## config.mk

```make
export PLATFORM = ihp-sg13g2
export DESIGN_NAME = prefetch_queue_flat
export DESIGN_NICKNAME = d
export VERILOG_FILES = /design/src/rtl/nqcpu_pkg.sv /design/src/rtl/prefetch_queue_if.sv /design/src/rtl/instr_fifo.sv /design/src/rtl/prefetch_queue.sv /design/src/flat_wrapper.sv
export SDC_FILE = /design/constraint.sdc
export NUM_CORES = 1
export LEC_CHECK = 0
export BUFFER_PORTS_ARGS = -buffer_cell sg13g2_buf_2
export CAP_MARGIN = 20
export CORE_UTILIZATION = 60
export CTS_BUF_LIST = sg13g2_buf_2
export DETAILED_ROUTE_END_ITERATION = 10
export HOLD_SLACK_MARGIN = 0.03
export PLACE_DENSITY_LB_ADDON = 0.05
export SLEW_MARGIN = 10
export SYNTH_ARGS = -nofsm -noshare
export SYNTH_HDL_FRONTEND = slang
export SYNTH_SLANG_ARGS = --single-unit
export TNS_END_PERCENT = 30
```

## constraint.sdc

```tcl
create_clock -name clk -period 2.36 [get_ports clk]
set_clock_uncertainty 0.2 [all_clocks]
set_input_delay 0.472 -clock clk [delete_from_list [all_inputs] [get_ports clk]]
set_output_delay 0.472 -clock clk [all_outputs]
set_load 0.05 [all_outputs]
```

## src/rtl/nqcpu_pkg.sv

```systemverilog
// Shared types for the nqcpu fetch path: fetch FSM encoding, default PC step
// and the {pc, instr} queue entry layout for the default 16-bit configuration.
package nqcpu_pkg;

  typedef enum logic [1:0] {
    ST_IDLE    = 2'd0,
    ST_REQ     = 2'd1,
    ST_DISCARD = 2'd2
  } fetch_state_t;

  localparam int PC_STEP_DEFAULT = 2;

  typedef struct packed {
    logic [15:0] pc;
    logic [15:0] instr;
  } fetch_entry_t;

endpackage

```

## src/rtl/prefetch_queue_if.sv

```systemverilog
// Memory read handshake, decoder handshake and redirect bundled for the prefetcher.
interface prefetch_queue_if #(
  parameter int ADDR_W  = 16,
  parameter int INSTR_W = 16
);
  logic               mem_req;
  logic [ADDR_W-1:0]  mem_addr;
  logic               mem_ack;
  logic [INSTR_W-1:0] mem_data;
  logic               redirect;
  logic [ADDR_W-1:0]  redirect_pc;
  logic               out_valid;
  logic [INSTR_W-1:0] out_instr;
  logic [ADDR_W-1:0]  out_pc;
  logic               out_ready;

  modport master (
    output mem_req, mem_addr, out_valid, out_instr, out_pc,
    input  mem_ack, mem_data, redirect, redirect_pc, out_ready
  );

  modport slave (
    input  mem_req, mem_addr, out_valid, out_instr, out_pc,
    output mem_ack, mem_data, redirect, redirect_pc, out_ready
  );
endinterface

```

## src/rtl/instr_fifo.sv

```systemverilog
// DEPTH-entry FIFO with flush and a registered head that already shows a
// freshly pushed entry in the cycle right after the push.
module instr_fifo #(
  parameter int WIDTH = 32,
  parameter int DEPTH = 4
) (
  input  logic                     clk,
  input  logic                     rst,
  input  logic                     push,
  input  logic [WIDTH-1:0]         push_data,
  input  logic                     pop,
  input  logic                     flush,
  output logic [$clog2(DEPTH):0]   count,
  output logic [WIDTH-1:0]         head
);
  localparam int PTR_W = $clog2(DEPTH);
  localparam int CNT_W = PTR_W + 1;

  logic [WIDTH-1:0] mem [DEPTH];
  logic [PTR_W-1:0] rd_ptr_reg, wr_ptr_reg;
  logic [CNT_W-1:0] count_reg;
  logic [WIDTH-1:0] head_reg;
  logic             do_pop, do_push, push_to_head;
  logic [PTR_W-1:0] rd_ptr_inc;

  assign do_pop       = pop && (count_reg != '0);
  assign do_push      = push && ((count_reg != CNT_W'(DEPTH)) || do_pop);
  // The pushed word becomes head when nothing else remains in front of it.
  assign push_to_head = do_push && (count_reg == (do_pop ? CNT_W'(1) : CNT_W'(0)));
  assign rd_ptr_inc   = rd_ptr_reg + PTR_W'(1);

  always_ff @(posedge clk) begin
    if (do_push && !flush) begin
      mem[wr_ptr_reg] <= push_data;
    end
  end

  always_ff @(posedge clk or posedge rst) begin
    if (rst) begin
      rd_ptr_reg <= '0;
      wr_ptr_reg <= '0;
      count_reg  <= '0;
      head_reg   <= '0;
    end else if (flush) begin
      rd_ptr_reg <= '0;
      wr_ptr_reg <= '0;
      count_reg  <= '0;
    end else begin
      if (do_push) begin
        wr_ptr_reg <= wr_ptr_reg + PTR_W'(1);
      end
      if (do_pop) begin
        rd_ptr_reg <= rd_ptr_inc;
      end
      count_reg <= count_reg + (do_push ? CNT_W'(1) : CNT_W'(0))
                             - (do_pop  ? CNT_W'(1) : CNT_W'(0));
      if (push_to_head) begin
        head_reg <= push_data;
      end else if (do_pop) begin
        head_reg <= mem[rd_ptr_inc];
      end
    end
  end

  assign count = count_reg;
  assign head  = head_reg;
endmodule

```

## src/rtl/prefetch_queue.sv

```systemverilog
// Sequential instruction prefetcher: one outstanding memory read at a time,
// results queued as {pc, instr} for the decoder; redirect flushes and refetches.
module prefetch_queue
  import nqcpu_pkg::*;
#(
  parameter int                ADDR_W   = 16,
  parameter int                INSTR_W  = 16,
  parameter int                DEPTH    = 4,
  parameter int                PC_STEP  = PC_STEP_DEFAULT,
  parameter logic [ADDR_W-1:0] RESET_PC = '0
) (
  input  logic                   clk,
  input  logic                   rst,
  prefetch_queue_if.master       bus,
  output logic [$clog2(DEPTH):0] dbg_count,
  output logic [1:0]             dbg_state
);
  localparam int CNT_W   = $clog2(DEPTH) + 1;
  localparam int ENTRY_W = ADDR_W + INSTR_W;

  fetch_state_t        state_reg;
  logic [ADDR_W-1:0]   fetch_pc_reg;
  logic                mem_req_reg;
  logic [ADDR_W-1:0]   mem_addr_reg;

  logic [CNT_W-1:0]    count;
  logic [ENTRY_W-1:0]  head;
  logic                out_valid;
  logic                push, pop, flush;
  logic [CNT_W-1:0]    count_next;
  logic [ADDR_W-1:0]   redirect_target, fetch_pc_inc;

  assign out_valid       = (count != '0);
  assign flush           = bus.redirect;
  assign push            = (state_reg == ST_REQ) && bus.mem_ack && !bus.redirect;
  assign pop             = out_valid && bus.out_ready && !bus.redirect;
  assign count_next      = count + (push ? CNT_W'(1) : CNT_W'(0))
                                 - (pop  ? CNT_W'(1) : CNT_W'(0));
  assign redirect_target = {bus.redirect_pc[ADDR_W-1:1], 1'b0};
  assign fetch_pc_inc    = fetch_pc_reg + ADDR_W'(PC_STEP);

  instr_fifo #(
    .WIDTH (ENTRY_W),
    .DEPTH (DEPTH)
  ) u_fifo (
    .clk       (clk),
    .rst       (rst),
    .push      (push),
    .push_data ({fetch_pc_reg, bus.mem_data}),
    .pop       (pop),
    .flush     (flush),
    .count     (count),
    .head      (head)
  );

  always_ff @(posedge clk or posedge rst) begin
    if (rst) begin
      state_reg    <= ST_IDLE;
      fetch_pc_reg <= RESET_PC;
      mem_req_reg  <= 1'b0;
      mem_addr_reg <= RESET_PC;
    end else if (bus.redirect) begin
      fetch_pc_reg <= redirect_target;
      // An unacked read must stay on the bus; its data is dropped later.
      if (state_reg != ST_IDLE && !bus.mem_ack) begin
        state_reg <= ST_DISCARD;
      end else begin
        state_reg    <= ST_REQ;
        mem_req_reg  <= 1'b1;
        mem_addr_reg <= redirect_target;
      end
    end else begin
      case (state_reg)
        ST_IDLE: begin
          if (count < CNT_W'(DEPTH)) begin
            state_reg    <= ST_REQ;
            mem_req_reg  <= 1'b1;
            mem_addr_reg <= fetch_pc_reg;
          end
        end
        ST_REQ: begin
          if (bus.mem_ack) begin
            fetch_pc_reg <= fetch_pc_inc;
            if (count_next < CNT_W'(DEPTH)) begin
              mem_addr_reg <= fetch_pc_inc;
            end else begin
              state_reg   <= ST_IDLE;
              mem_req_reg <= 1'b0;
            end
          end
        end
        ST_DISCARD: begin
          if (bus.mem_ack) begin
            state_reg    <= ST_REQ;
            mem_req_reg  <= 1'b1;
            mem_addr_reg <= fetch_pc_reg;
          end
        end
        default: begin
          state_reg   <= ST_IDLE;
          mem_req_reg <= 1'b0;
        end
      endcase
    end
  end

  assign bus.mem_req   = mem_req_reg;
  assign bus.mem_addr  = mem_addr_reg;
  assign bus.out_valid = out_valid;
  assign bus.out_pc    = head[ENTRY_W-1:INSTR_W];
  assign bus.out_instr = head[INSTR_W-1:0];
  assign dbg_count     = count;
  assign dbg_state     = state_reg;
endmodule
```

## src/flat_wrapper.sv

```systemverilog
// flat-port wrapper written by rule: the top's interface ports become plain ports
module prefetch_queue_flat import nqcpu_pkg::*;
#(
  parameter int                ADDR_W   = 16,
  parameter int                INSTR_W  = 16,
  parameter int                DEPTH    = 4,
  parameter int                PC_STEP  = PC_STEP_DEFAULT,
  parameter logic [ADDR_W-1:0] RESET_PC = '0
)
  (clk, rst, dbg_count, dbg_state, bus_mem_req, bus_mem_addr, bus_out_valid, bus_out_instr, bus_out_pc, bus_mem_ack, bus_mem_data, bus_redirect, bus_redirect_pc, bus_out_ready);
  prefetch_queue_if #(.ADDR_W(ADDR_W), .INSTR_W(INSTR_W)) bus_i ();
  input  logic clk;
  input  logic rst;
  output logic [$clog2(DEPTH):0] dbg_count;
  output logic [1:0] dbg_state;
  output wire logic [$bits(bus_i.mem_req)-1:0] bus_mem_req;
  output wire logic [$bits(bus_i.mem_addr)-1:0] bus_mem_addr;
  output wire logic [$bits(bus_i.out_valid)-1:0] bus_out_valid;
  output wire logic [$bits(bus_i.out_instr)-1:0] bus_out_instr;
  output wire logic [$bits(bus_i.out_pc)-1:0] bus_out_pc;
  input wire logic [$bits(bus_i.mem_ack)-1:0] bus_mem_ack;
  input wire logic [$bits(bus_i.mem_data)-1:0] bus_mem_data;
  input wire logic [$bits(bus_i.redirect)-1:0] bus_redirect;
  input wire logic [$bits(bus_i.redirect_pc)-1:0] bus_redirect_pc;
  input wire logic [$bits(bus_i.out_ready)-1:0] bus_out_ready;
  assign bus_mem_req = bus_i.mem_req;
  assign bus_mem_addr = bus_i.mem_addr;
  assign bus_out_valid = bus_i.out_valid;
  assign bus_out_instr = bus_i.out_instr;
  assign bus_out_pc = bus_i.out_pc;
  assign bus_i.mem_ack = bus_mem_ack;
  assign bus_i.mem_data = bus_mem_data;
  assign bus_i.redirect = bus_redirect;
  assign bus_i.redirect_pc = bus_redirect_pc;
  assign bus_i.out_ready = bus_out_ready;
  prefetch_queue #(.ADDR_W(ADDR_W), .INSTR_W(INSTR_W), .DEPTH(DEPTH), .PC_STEP(PC_STEP), .RESET_PC(RESET_PC)) u_core (.clk(clk), .rst(rst), .bus(bus_i), .dbg_count(dbg_count), .dbg_state(dbg_state));
endmodule
```

Yosys cells after proc, flatten, opt, wreduce, memory -nomap -nowiden
Memories as Yosys holds them, arrays and structs flattened.
Index checks and enable logic that the tools add are counted.
{"block": "word_totals", "ff_bits": 74, "ramBits": 128, "output_inout_bits": 55, "n_memories": 1, "inputBits": 37}
{"name": "u_core.u_fifo.mem", "words": 4, "width": 32, "rd": 1, "rd_clocked_by_memory_dff": 0, "wr": 1, "line": "instr_fifo.sv:19", "source": "logic [WIDTH-1:0] mem [DEPTH];"}
{"block": "classes", "bitwise": 1, "eq_ne": 10, "add_sub_neg": 7, "magnitude_cmp": 2, "n_reduce_logical": 26, "n_mux": 37}
{"cell": "$mux 16", "count": 9}
{"cell": "$mux 32", "count": 2}
{"cell": "$pmux 16 s3", "count": 1}
{"cell": "$mux 2", "count": 10}
{"cell": "$add 16x2->16 const B", "count": 1}
{"cell": "$ne 3x3->1 const B", "count": 5}
{"cell": "$mux 1", "count": 12}
{"cell": "$reduce_bool 2->1", "count": 6}
{"cell": "$logic_and 1x1->1", "count": 9}
{"cell": "$lt 3x3->1 const B", "count": 2}
{"cell": "$pmux 2 s3", "count": 1}
{"cell": "$reduce_and 6->1", "count": 1}
{"cell": "$reduce_and 5->1", "count": 1}
{"cell": "$add 2x1->2 const B", "count": 2}
{"cell": "$reduce_and 2->1", "count": 2}
{"cell": "$reduce_and 4->1", "count": 1}
{"cell": "$reduce_bool 4->1", "count": 1}
{"cell": "$add 3x1->3", "count": 1}
{"cell": "$add 3x3->3", "count": 1}
{"cell": "$eq 3x3->1", "count": 1}
{"cell": "$mux 3", "count": 1}
{"cell": "$ne 3x2->1 const B", "count": 1}
{"cell": "$pmux 1 s3", "count": 1}
{"cell": "$reduce_bool 3->1", "count": 1}
{"cell": "other kinds (9)", "count": 10}

Longest topological paths before layout
Gate-level depths: netlist of run 1.
{"block": "depth", "ltp_word": 11, "ltp_mapped": 9, "mapped_depth_nobuf": 5}

By module
Synthesis of run 1 repeated with hierarchy kept, for this count alone.
{"block": "unflattened", "hier_cells": 711, "area_unflattened_um2": 17826.4}
{"mod": "instr_fifo", "n_inst": 1, "cells_each": 471, "seq_area_each_um2": 8181.1, "area_per_inst_um2": 13827.5}
{"mod": "prefetch_queue", "n_inst": 1, "cells_each": 240, "seq_area_each_um2": 1665.6, "area_per_inst_um2": 3998.9}

Least setup slack after synthesis of run 1
No wires, ideal clock.
{"block": "synth_timing", "path_type": "input port to flip-flop", "from": "in bus_redirect", "to": "reg u_core.mem_addr_reg[15], in the netlist u_core.bus.mem_addr[15]", "required_time_ns": 2.037, "stages": 8, "arrival_time_ns": 1.389, "setup_slack_ns": 0.647, "cell_sequence": "buf_8 -> nand2b_2 -> or4_1 -> and3_1 -> a22oi_1 -> buf_8 -> buf_16 -> mux2_1"}
{"block": "synth_via", "elab_chain_len": 8, "word_cells_on_any_way": 16, "classes_between": "add/sub (2); order compare (1); eq/ne (5); mux (3); reduce/logical (5)"}
{"item": "start, declared", "line": "flat_wrapper.sv:23", "source": "input wire logic [$bits(bus_i.redirect)-1:0] bus_redirect;"}
{"item": "$logic_not 1->1", "line": "prefetch_queue.sv:35, prefetch_queue.sv:36"}
{"item": "$logic_and 1x1->1", "line": "prefetch_queue.sv:35", "source": "assign push = (state_reg == ST_REQ) && bus.mem_ack && !bus.redirect;"}
{"item": "$mux 1", "line": "prefetch_queue.sv:37", "source": "assign count_next = count + (push ? CNT_W'(1) : CNT_W'(0))"}
{"item": "$add 3x3->3", "line": "prefetch_queue.sv:37"}
{"item": "$sub 3x3->3", "line": "prefetch_queue.sv:38", "source": "- (pop ? CNT_W'(1) : CNT_W'(0));"}
{"item": "$lt 3x3->1", "line": "prefetch_queue.sv:84", "source": "if (count_next < CNT_W'(DEPTH)) begin"}
{"item": "$ne 3x3->1 (no source line)"}
{"item": "$reduce_and 6->1 (no source line)"}
{"item": "end signal, assigned", "line": "prefetch_queue.sv:78", "source": "mem_addr_reg <= fetch_pc_reg;"}
{"item": "end signal, assigned", "line": "prefetch_queue.sv:85", "source": "mem_addr_reg <= fetch_pc_inc;"}
{"item": "end signal, assigned", "line": "prefetch_queue.sv:96", "source": "mem_addr_reg <= fetch_pc_reg;"}
{"item": "end, declared", "line": "prefetch_queue.sv:24", "source": "logic [ADDR_W-1:0] mem_addr_reg;"}
Parallel ways exist; a longest one is shown, timed or not.
A chain may end at the register's enable or synchronous reset.

Worst setup path after layout of run 1
{"block": "layout_timing", "from": "in bus_out_ready", "to": "mem u_core.u_fifo.mem[1][4]"}
{"block": "layout_via", "elab_chain_len": 8}
{"item": "start, declared", "line": "flat_wrapper.sv:25", "source": "input wire logic [$bits(bus_i.out_ready)-1:0] bus_out_ready;"}
{"item": "$logic_and 1x1->1 (2 in a row)", "line": "prefetch_queue.sv:36", "source": "assign pop = out_valid && bus.out_ready && !bus.redirect;"}
{"item": "$logic_and 1x1->1", "line": "instr_fifo.sv:26", "source": "assign do_pop = pop && (count_reg != '0);"}
{"item": "$logic_or 1x1->1", "line": "instr_fifo.sv:27", "source": "assign do_push = push && ((count_reg != CNT_W'(DEPTH)) || do_pop);"}
{"item": "$logic_and 1x1->1", "line": "instr_fifo.sv:27"}
{"item": "$logic_and 1x1->1", "line": "instr_fifo.sv:33", "source": "if (do_push && !flush) begin"}
{"item": "$mux 1", "line": "instr_fifo.sv:33"}
{"item": "$mux 1 (not written as such)", "line": "instr_fifo.sv:34", "source": "mem[wr_ptr_reg] <= push_data;"}
{"item": "end, declared", "line": "instr_fifo.sv:19"}
Every way passes these cells.

==> results.cfg, run 1 <==
[die]
num_rows = 45
die_w_um = 207
die-area_um2 = 43000
taps = 0
io-pin-count = 92
start_util_pct = 61.0
core_area_um2 = 29200
die_height_um = 207

[flow_run]
maxCapViolations = 0

[logic_synthesis]
synth.most_common_cell = dfrbpq_1
yosys_most_used_dff = dfrbpq_1
synth_area_leader_cell = dfrbpq_1
seq_area_frac_synth_pct = 54.1
ys_ff_latch = 197
synth.avg_cell_area_um2 = 22.7
yosys-top-cells-area = dfrbpq_1 (54%), mux2_1 (14%), mux4_1 (6.6%)
synthDistinctLibCells = 38
synthCells = 786
ys_top_cells_by_count = dfrbpq_1 (197), mux2_1 (142), a21oi_1 (74), nor2_1 (45), nor2b_1 (37)
syn_area_um2 = 17800
yosys.area.top_type_share_pct = 54.1
ys_warn_count = 1

[final_layout]
instances_no_fill = 1127
fin_util_pct = 69.7
finalNetCount = 1161
antennaDiodeCount = 0
final_layout_size_suffix_gt1_share_pct = 15.9
area_growth_pct = 14.2
largest_register_ffs = 124

[power_and_ir_drop]
p_switching_w = 0.00201
max-vdd-ir-drop_mv = 4.62
internal_power_w = 0.00675
total_power_w = 0.00876
power_frac_comb_pct = 21.2
power_frac_clock_pct = 13.3
leakage_nw = 677
cellPowerDensity_nw_per_um2 = 430
seqPwrFrac_pct = 65.5
netSwitchingFraction_pct = 22.9

[timing]
drv_fanout = 1
finalMaxSlewViolations = 0
final.setup.tns_ns = 0
finalHoldViolCount = 0
fmax_mhz = 483
maxSlewHeadroom_pct = 80.2
rsz0062_at_grt = false
timing.hold.ws_ns = 0.0897
tightestPinTransition_ns = 0.497
min_period_ns = 2.07
finalCritPeriodShare_pct = 87.7
setup_viol = 0

[placed_design]
finalWeightedCongestion = 0.499
dp_cells = 1039
portBuffers = 90
dpl.hpwl_mm = 23.5

[grt]
grt_max_degree = 17
antenna_found_initial = 0
gr-total-overflow = 0
grt_pass1_wl_mm = 49.0
grt_usage_pct = 9.78
grt_pass1_vias = 7318

[cts]
clock-sinks = 197
path_clk_slew_ns = 0.06
cts_tree = built
ctsHtreeMaxLevel = 5
cts_max_path_buffers = 3
cts-root-buf = buf_2
cts_buffers = 49
insertion_delay_ns = 0.46

[detailed_routing]
drc = 0
viasPerCell = 5.97
wirelength_mm = 31.1
route.metal4.wl_um = 738
drt_iter0_markers = 328
wl_metal2_mm = 16.7
dr_wl_metal3_mm = 13.6
postRouteAntennaNets = 0
dr.pass1.iters = 5
wl_per_cell_um = 27.6
routed.top_layer = Metal4
dr_total_vias = 6723

[setup_path]
worstPathArrival_ns = 2.21
crit_fanout = 7
r2r_slack_ns = 0.47
rr_worst_depth = 7
crit_type = in2reg
startpoint_type = input pin
endpoint_kind = register
required_ns = 2.50
cpPeakStageDelay_ns = 0.36
reg2reg_from = u_core.dbg_state[1]$_DFFE_PP0P_
cp_cell_sequence = dlygate4sd3_1, buf_2, buf_1, nand2b_1, nand3_1, nand3_1, or2_1, buf_1, mux2_1
startpoint = bus_out_ready
crit_end = u_core.u_fifo.mem[1][4]$_DFFE_PP_
cp_slowest_cell = dlygate4sd3_1
regToRegEndpoint = u_core.bus.mem_addr[7]$_DFFE_PP0P_

[hold_path]
min_path_type = reg2reg

[outcome]
status = complete, but fails checks
violations = fanout limit
power by group through the flow:
stage          sequential, W  combinational, W  clock (W)
6_report             0.00574           0.00186    0.00117
5_1_grt              0.00579           0.00199    0.00132
4_1_cts              0.00575           0.00187    0.00118
3_5_place_dp         0.00584           0.00182          0
3_3_place_gp         0.00580           0.00179          0
2_1_floorplan        0.00615           0.00103          0
area by class of cell:
| type | instances | area [um^2] |
|---|---|---|
| multi-input cells | 504 | 7030 |
| flip-flops and latches | 197 | 9650 |
| inverters | 10 | 54.4 |
| clock inverters | 5 | 27.2 |
| repair buffers | 238 | 2280 |
| clock buffers | 49 | 445 |
| fillers | 1301 | 8850 |
| tie cells | 124 | 900 |
cells by family (layout without fill, tap and decap cells):
family,count (synthesis),count (layout),share of synthesized area [%]
other cells,1,124,0.0407
compound gates,101,101,5.26
flops,197,197,54.1
buf+inv,84,302,6.49
mux,186,186,22.5
xor+xnor,24,24,1.95
simple gates,193,193,9.67
repair_timing:
item	CTS	global route
hold buffers	31	3
endpoints found under the hold margin	52	3
gates resized for setup	0	0
setup buffers	0	0
metrics by stage:
stage / setup slack, ns / cell area, um^2
detailed placement: 0.201 / 19400
global placement: 0.273 / 19400
floorplan: 0.209 / 18700
CTS: 0.413 / 20300
finish: 0.289 / 20400
global route: 0.233 / 20400
per-layer routing:
layer   up-vias  GRT usage, %
Metal1     3508             -
Metal2     3098          24.5
Metal3      117          15.3
Metal4        0         0.269
Metal5        -             0
critical path: cells and delay by family:
kind	cells	cell delay, ns
buf+inv	4	0.86
mux	1	0.22
simple gates	4	0.66
layout by cell type, fill, tap and decap left out, types with 4 or more instances in the layout:
master / count
nand2_1: 32
mux4_1: 31
mux2_1: 142
inv_1: 15
xor2_1: 13
nand2b_1: 12
or2_1: 4
mux2_2: 13
a21oi_1: 74
dlygate4sd3_1: 34
dfrbpq_1: 197
buf_2: 154
and2_1: 5
nor4_1: 4
nor3_1: 11
xnor2_1: 11
o21ai_1: 21
nand4_1: 8
nand3_1: 16
nor2b_1: 37
tiehi: 124
nor2_1: 45
buf_1: 96
how the worst min path moves through the flow:
stage                                             from                                       to  cells past startpoint
floorplan           u_core.u_fifo.mem[2][22]$_DFFE_PP_       u_core.u_fifo.mem[2][22]$_DFFE_PP_                      2
global placement    u_core.bus.mem_addr[0]$_DFFE_PP0P_       u_core.bus.mem_addr[0]$_DFFE_PP0P_                      1
detailed placement  u_core.bus.mem_addr[0]$_DFFE_PP0P_       u_core.bus.mem_addr[0]$_DFFE_PP0P_                      1
CTS                                 bus_redirect_pc[8]       u_core.fetch_pc_reg[8]$_DFFE_PP0P_                      3
global route                              bus_redirect  u_core.u_fifo.rd_ptr_reg[1]$_DFFE_PP0P_                      3
finish              u_core.bus.mem_addr[0]$_DFFE_PP0P_       u_core.bus.mem_addr[0]$_DFFE_PP0P_                      1
(Power assumes the default switching activity.)
==> run 2: changes to the inputs <==
==> constraint.sdc (replaced) <==
create_clock -name clk -period 2.36 [get_ports clk]
set_clock_uncertainty 0.2 [all_clocks]
set_input_delay 0 -clock clk [delete_from_list [all_inputs] [get_ports clk]]
set_output_delay 0 -clock clk [all_outputs]
set_load 0.05 [all_outputs]
==> run 2 against run 1 <==
Effect of this change:
- the run still ends with fanout limit unresolved
- largest power group unchanged
- combinational power grew 4%
- critical path depth shrank 2
- die area is the same
- non-clock buffer count grew 41
- largest cell class unchanged
==> results.cfg, run 2 (synthesis gave the netlist of run 1 again) <==
[cts]
cts_buffers = 49
cts_resized = 0
clock-sinks = 197
cts-root-buf = buf_2
cts_max_path_buffers = 3
cts_setup_buffers = 0
cts_tree = built
ctsHtreeMaxLevel = 5
hold_buffers = 83
path_clk_slew_ns = 0.08
insertion_delay_ns = 0.46

[timing]
finalHoldViolCount = 0
finalMaxSlewViolations = 0
tightestPinTransition_ns = 0.545
maxSlewHeadroom_pct = 78.2
min_period_ns = 2.22
fin_ws_ns = 0.135
rsz0062_at_grt = false
finalCritPeriodShare_pct = 94.3
final.setup.tns_ns = 0
timing.hold.ws_ns = 0.0673
fmax_mhz = 449
drv_fanout = 1
setup_viol = 0

[final_layout]
finalNetCount = 1202
antennaDiodeCount = 0
layout_commonest_cell = dfrbpq_1
area_growth_pct = 18.6
instances_no_fill = 1168
largest_register_ffs = 124
nFillCells = 1234
layout_common_cells = dfrbpq_1 (197), buf_2 (149), mux2_1 (142), tiehi (124), buf_1 (87)
final_layout_size_suffix_gt1_share_pct = 15.2

[die]
num_rows = 45
die-area_um2 = 43000
die_height_um = 207
io-pin-count = 92
taps = 0
start_util_pct = 61.0
die_w_um = 207
core_area_um2 = 29200

[detailed_routing]
drc = 0
dr_total_vias = 6975
viasPerCell = 5.97
wirelength_mm = 31.4
dr_wl_metal3_mm = 13.3
dr.pass1.iters = 5
drt_iter0_markers = 367
wl_metal2_mm = 17.0
route.metal4.wl_mm = 1.07
postRouteAntennaNets = 0
routed.top_layer = Metal4
wl_per_cell_um = 26.9

[placed_design]
dpl.hpwl_mm = 22.5
dp_cells = 1029
finalWeightedCongestion = 0.505
pre_cts_ws_ns = 0.489
portBuffers = 90

[grt]
grt_max_degree = 17
grt_pass1_wl_mm = 49.7
grt_pass1_vias = 7454
gr-total-overflow = 0
grt_usage_pct = 9.85
antenna_found_initial = 0

[setup_path]
endpoint_kind = register
crit_type = reg2reg
startpoint_type = register
r2r_slack_ns = 0.14
rr_worst_depth = 7
crit_end = u_core.fetch_pc_reg[12]$_DFFE_PP0P_
regToRegEndpoint = u_core.fetch_pc_reg[12]$_DFFE_PP0P_
worstPathArrival_ns = 2.37
reg2reg_from = u_core.fetch_pc_reg[3]$_DFFE_PP0P_
crit_fanout = 8
startpoint = u_core.fetch_pc_reg[3]$_DFFE_PP0P_
required_ns = 2.51

[outcome]
status = complete, but fails checks
violations = fanout limit

[flow_run]
maxCapViolations = 0

[hold_path]
min_path_type = in2reg

[power_and_ir_drop]
cellPowerDensity_nw_per_um2 = 417
leakage_nw = 650
max-vdd-ir-drop_mv = 10.3
total_power_w = 0.00883
## run 2: changes by cell type in the layout (fill, tap and decap cells not counted)
cell	change
buf_1	-9
buf_2	-5
buf_4	+3
buf_8	+1
dlygate4sd3_1	+51
## run 2: cell type report
class	instances	area, um^2	share of cell area, %
flip-flops and latches	197	9650	45.6
multi-input cells	504	7030	33.2
repair buffers	279	3060	14.5
tie cells	124	900	4.25
clock buffers	49	445	2.10
inverters	10	54.4	0.257
clock inverters	5	27.2	0.129
## run 2: worst min path at each step
stage,from,endpoint,slack [ns],depth (start not counted)
finish,bus_redirect,u_core.u_fifo.rd_ptr_reg[1]$_DFFE_PP0P_,0.07,4
CTS,bus_redirect_pc[12],u_core.bus.mem_addr[12]$_DFFE_PP0P_,0.03,5
global placement,bus_mem_ack,u_core.dbg_state[1]$_DFFE_PP0P_,-0.07,2
detailed placement,bus_mem_ack,u_core.dbg_state[1]$_DFFE_PP0P_,-0.07,2
global route,rst,u_core.u_fifo.head[23]$_DFFE_PP0P_,0.04,3
floorplan,bus_redirect_pc[14],u_core.fetch_pc_reg[14]$_DFFE_PP0P_,-0.10,2
## run 2: report_power, final
group          switching [W]  total (W)  internal (W)
Sequential          0.000279    0.00573       0.00545
Clock               0.000750    0.00117      0.000419
Combinational       0.000989    0.00193      0.000938
## run 2: stage by stage
stage | util (%) | cell area (um^2)
6_report | 72.4 | 21200
5_1_grt | 72.4 | 21200
4_1_cts | 72.3 | 21100
3_5_place_dp | 66.1 | 19300
3_3_place_gp | 66.1 | 19300
2_1_floorplan | - | 18700
## run 2: routing by layer
layer / GRT usage [%] / vias to the layer above
Metal5: 0 / -
Metal1: - / 3594
Metal3: 15.1 / 170
Metal4: 0.155 / 0
Metal2: 25.2 / 3211
## run 2: worst max-delay path, cell delays in order (launching register included)
cell,delay [ns]
dfrbpq_1,0.27
nand4_1,0.48
buf_1,0.17
nor4_2,0.22
nand2b_1,0.17
xor2_1,0.13
o21ai_1,0.10
dlygate4sd3_1,0.38
==> run 3: changes to the inputs <==
--- a/config.mk
+++ b/config.mk
@@ -12,6 +12,7 @@
 export DETAILED_ROUTE_END_ITERATION = 10
 export HOLD_SLACK_MARGIN = 0.03
 export PLACE_DENSITY_LB_ADDON = 0.05
+export RECOVER_POWER = 25
 export SLEW_MARGIN = 10
 export SYNTH_ARGS = -nofsm -noshare
 export SYNTH_HDL_FRONTEND = slang
==> run 3 against run 2 <==
Effect of this change:
- the run still ends with fanout limit unresolved
- hold slack got worse by 0.0094 ns
- worst setup slack hardly changed
- wire length hardly changed
- die area unchanged
- sequential cell count did not move
- clock power about the same
- register-to-register slack hardly changed
- highest routed layer is now Metal5
==> results.cfg, run 3 (synthesis gave the netlist of run 1 again) <==
[outcome]
status = complete, but fails checks
violations = fanout limit

[grt]
antenna_found_initial = 0
gr-total-overflow = 0
grtUsagemetal4_pct = 0.155
grt_usage_pct = 9.85
grt_pass1_wl_mm = 49.7
grt_use_metal2_pct = 25.2
metal3_usage_pct = 15.1
grt_max_degree = 17
grt_pass1_vias = 7454
grt-busiest-layer = Metal2

[timing]
drv_fanout = 1
tightestPinTransition_ns = 0.521
timing.hold.ws_ns = 0.0579
finalHoldViolCount = 0
fmax_mhz = 449
finalMaxSlewViolations = 0
final.setup.tns_ns = 0
min_period_ns = 2.23
finalCritPeriodShare_pct = 94.3
rsz0062_at_grt = false
maxSlewHeadroom_pct = 79.2
setup_viol = 0

[final_layout]
largest_register_ffs = 124
layout_commonest_cell = dfrbpq_1
instances_no_fill = 1168
finalNetCount = 1202
design_area_um2 = 21100
final_layout_size_suffix_gt1_share_pct = 12.9
antennaDiodeCount = 0
area_growth_pct = 18.4
layout_common_cells = dfrbpq_1 (197), mux2_1 (142), tiehi (124), buf_2 (122), buf_1 (114)
nFillCells = 1251

[die]
die-area_um2 = 43000
die_height_um = 207
io-pin-count = 92
start_util_pct = 61.0
die_w_um = 207
core_area_um2 = 29200
num_rows = 45
taps = 0

[placed_design]
dp_cells = 1029
finalWeightedCongestion = 0.505
portBuffers = 90
placedInstanceArea_um2 = 19300
dpl.hpwl_mm = 22.5

[setup_path]
crit_fanout = 8
startpoint_type = register
endpoint_kind = register
cp_slowest_cell = nand4_1
cp_cell_sequence = nand4_1, buf_1, nor4_2, nand2b_1, xor2_1, o21ai_1, dlygate4sd3_1
required_ns = 2.51
worstPathArrival_ns = 2.38
path_buf_inv = 2
cpPeakStageDelay_ns = 0.48
crit_type = reg2reg
critical_path.top_delay_family = simple AND/OR/NAND/NOR gates

[power_and_ir_drop]
netSwitchingFraction_pct = 22.9
p_switching_w = 0.00202
max-vdd-ir-drop_mv = 10.2
total_power_w = 0.00880
seqPwrFrac_pct = 65.2
power_frac_clock_pct = 13.3
internal_power_w = 0.00678
leakage_nw = 649
cellPowerDensity_nw_per_um2 = 416
power_frac_comb_pct = 21.5

[detailed_routing]
dr_wl_metal3_mm = 13.3
drc = 0
dr.pass1.iters = 5
wirelength_mm = 31.4
wl_metal2_mm = 17.1
wl_per_cell_um = 26.9
postRouteAntennaNets = 0
dr_total_vias = 6994
drt_iter0_markers = 350
viasPerCell = 5.99
route.metal4.wl_um = 968

[cts]
cts_setup_buffers = 0
cts_tree = built
ctsHtreeMaxLevel = 5
path_clk_slew_ns = 0.08
insertion_delay_ns = 0.47
cts_max_path_buffers = 3
cts_resized = 0
cts-root-buf = buf_2
clock-sinks = 197
cts_buffers = 49

[hold_path]
min_path_type = in2reg

[flow_run]
maxCapViolations = 0
## run 3: cell count changes in the layout (fill, tap and decap cells not counted)
| cell | change |
|---|---|
| buf_2 | -27 |
| buf_1 | +27 |
## run 3: worst reg2reg max path: cells and delay by family (launching register included)
family / cells / stage delay (ns)
and+or+nand+nor: 3 / 0.87
AOI/OAI and AO/OA: 1 / 0.10
buffers and inverters: 2 / 0.55
xor gates and xnor gates: 1 / 0.13
DFF: 1 / 0.27
## run 3: final timing paths
check	startpoint	to	slack, ns	cells after the start
max in group asynchronous	rst	u_core.u_fifo.head[24]$_DFFE_PP0P_	1.15	6
min in group asynchronous	rst	u_core.u_fifo.head[19]$_DFFE_PP0P_	0.07	3
min reg2reg	u_core.bus.mem_addr[0]$_DFFE_PP0P_	u_core.bus.mem_addr[0]$_DFFE_PP0P_	0.08	1
min	bus_redirect	u_core.u_fifo.rd_ptr_reg[1]$_DFFE_PP0P_	0.06	4
max	u_core.fetch_pc_reg[3]$_DFFE_PP0P_	u_core.fetch_pc_reg[12]$_DFFE_PP0P_	0.13	7
max reg2reg	u_core.fetch_pc_reg[3]$_DFFE_PP0P_	u_core.fetch_pc_reg[12]$_DFFE_PP0P_	0.13	7
## run 3: layout make-up
class                      count  area (um^2)  area share (%)
tie                          124          900            4.26
clock inverter                 5         27.2           0.129
multi-input combinational    504         7030            33.3
inverter                      10         54.4           0.258
sequential                   197         9650            45.7
clock buffer                  49          445            2.10
timing repair buffer         279         3020            14.3
## run 3: stage by stage
step | util (%) | worst slack (ns)
finish | 72.3 | 0.135
global route | 72.3 | 0.0152
CTS | 72.3 | 0.194
detailed placement | 66.1 | 0.489
global placement | 66.1 | 0.545
floorplan | - | 0.681
## run 3: metal layers
metal / vias up / share of wire, %
Metal1: 3594 / -
Metal2: 3228 / 54
Metal3: 170 / 43
Metal4: 2 / 3.1
Metal5: - / 0.022
## run 3: power by group through the flow
stage	clock network (W)	registers, W	logic [W]
after CTS	0.00118	0.00574	0.00193
after floorplan	0	0.00615	0.00103
final	0.00117	0.00573	0.00189
after detailed placement	0	0.00583	0.00182
after global placement	0	0.00580	0.00179
after global routing	0.00132	0.00579	0.00203
## run 3: timing repair
action / CTS / global route
setup endpoints to repair: 0 / 0
endpoints found under the hold margin: 152 / 2
hold buffers: 83 / 2
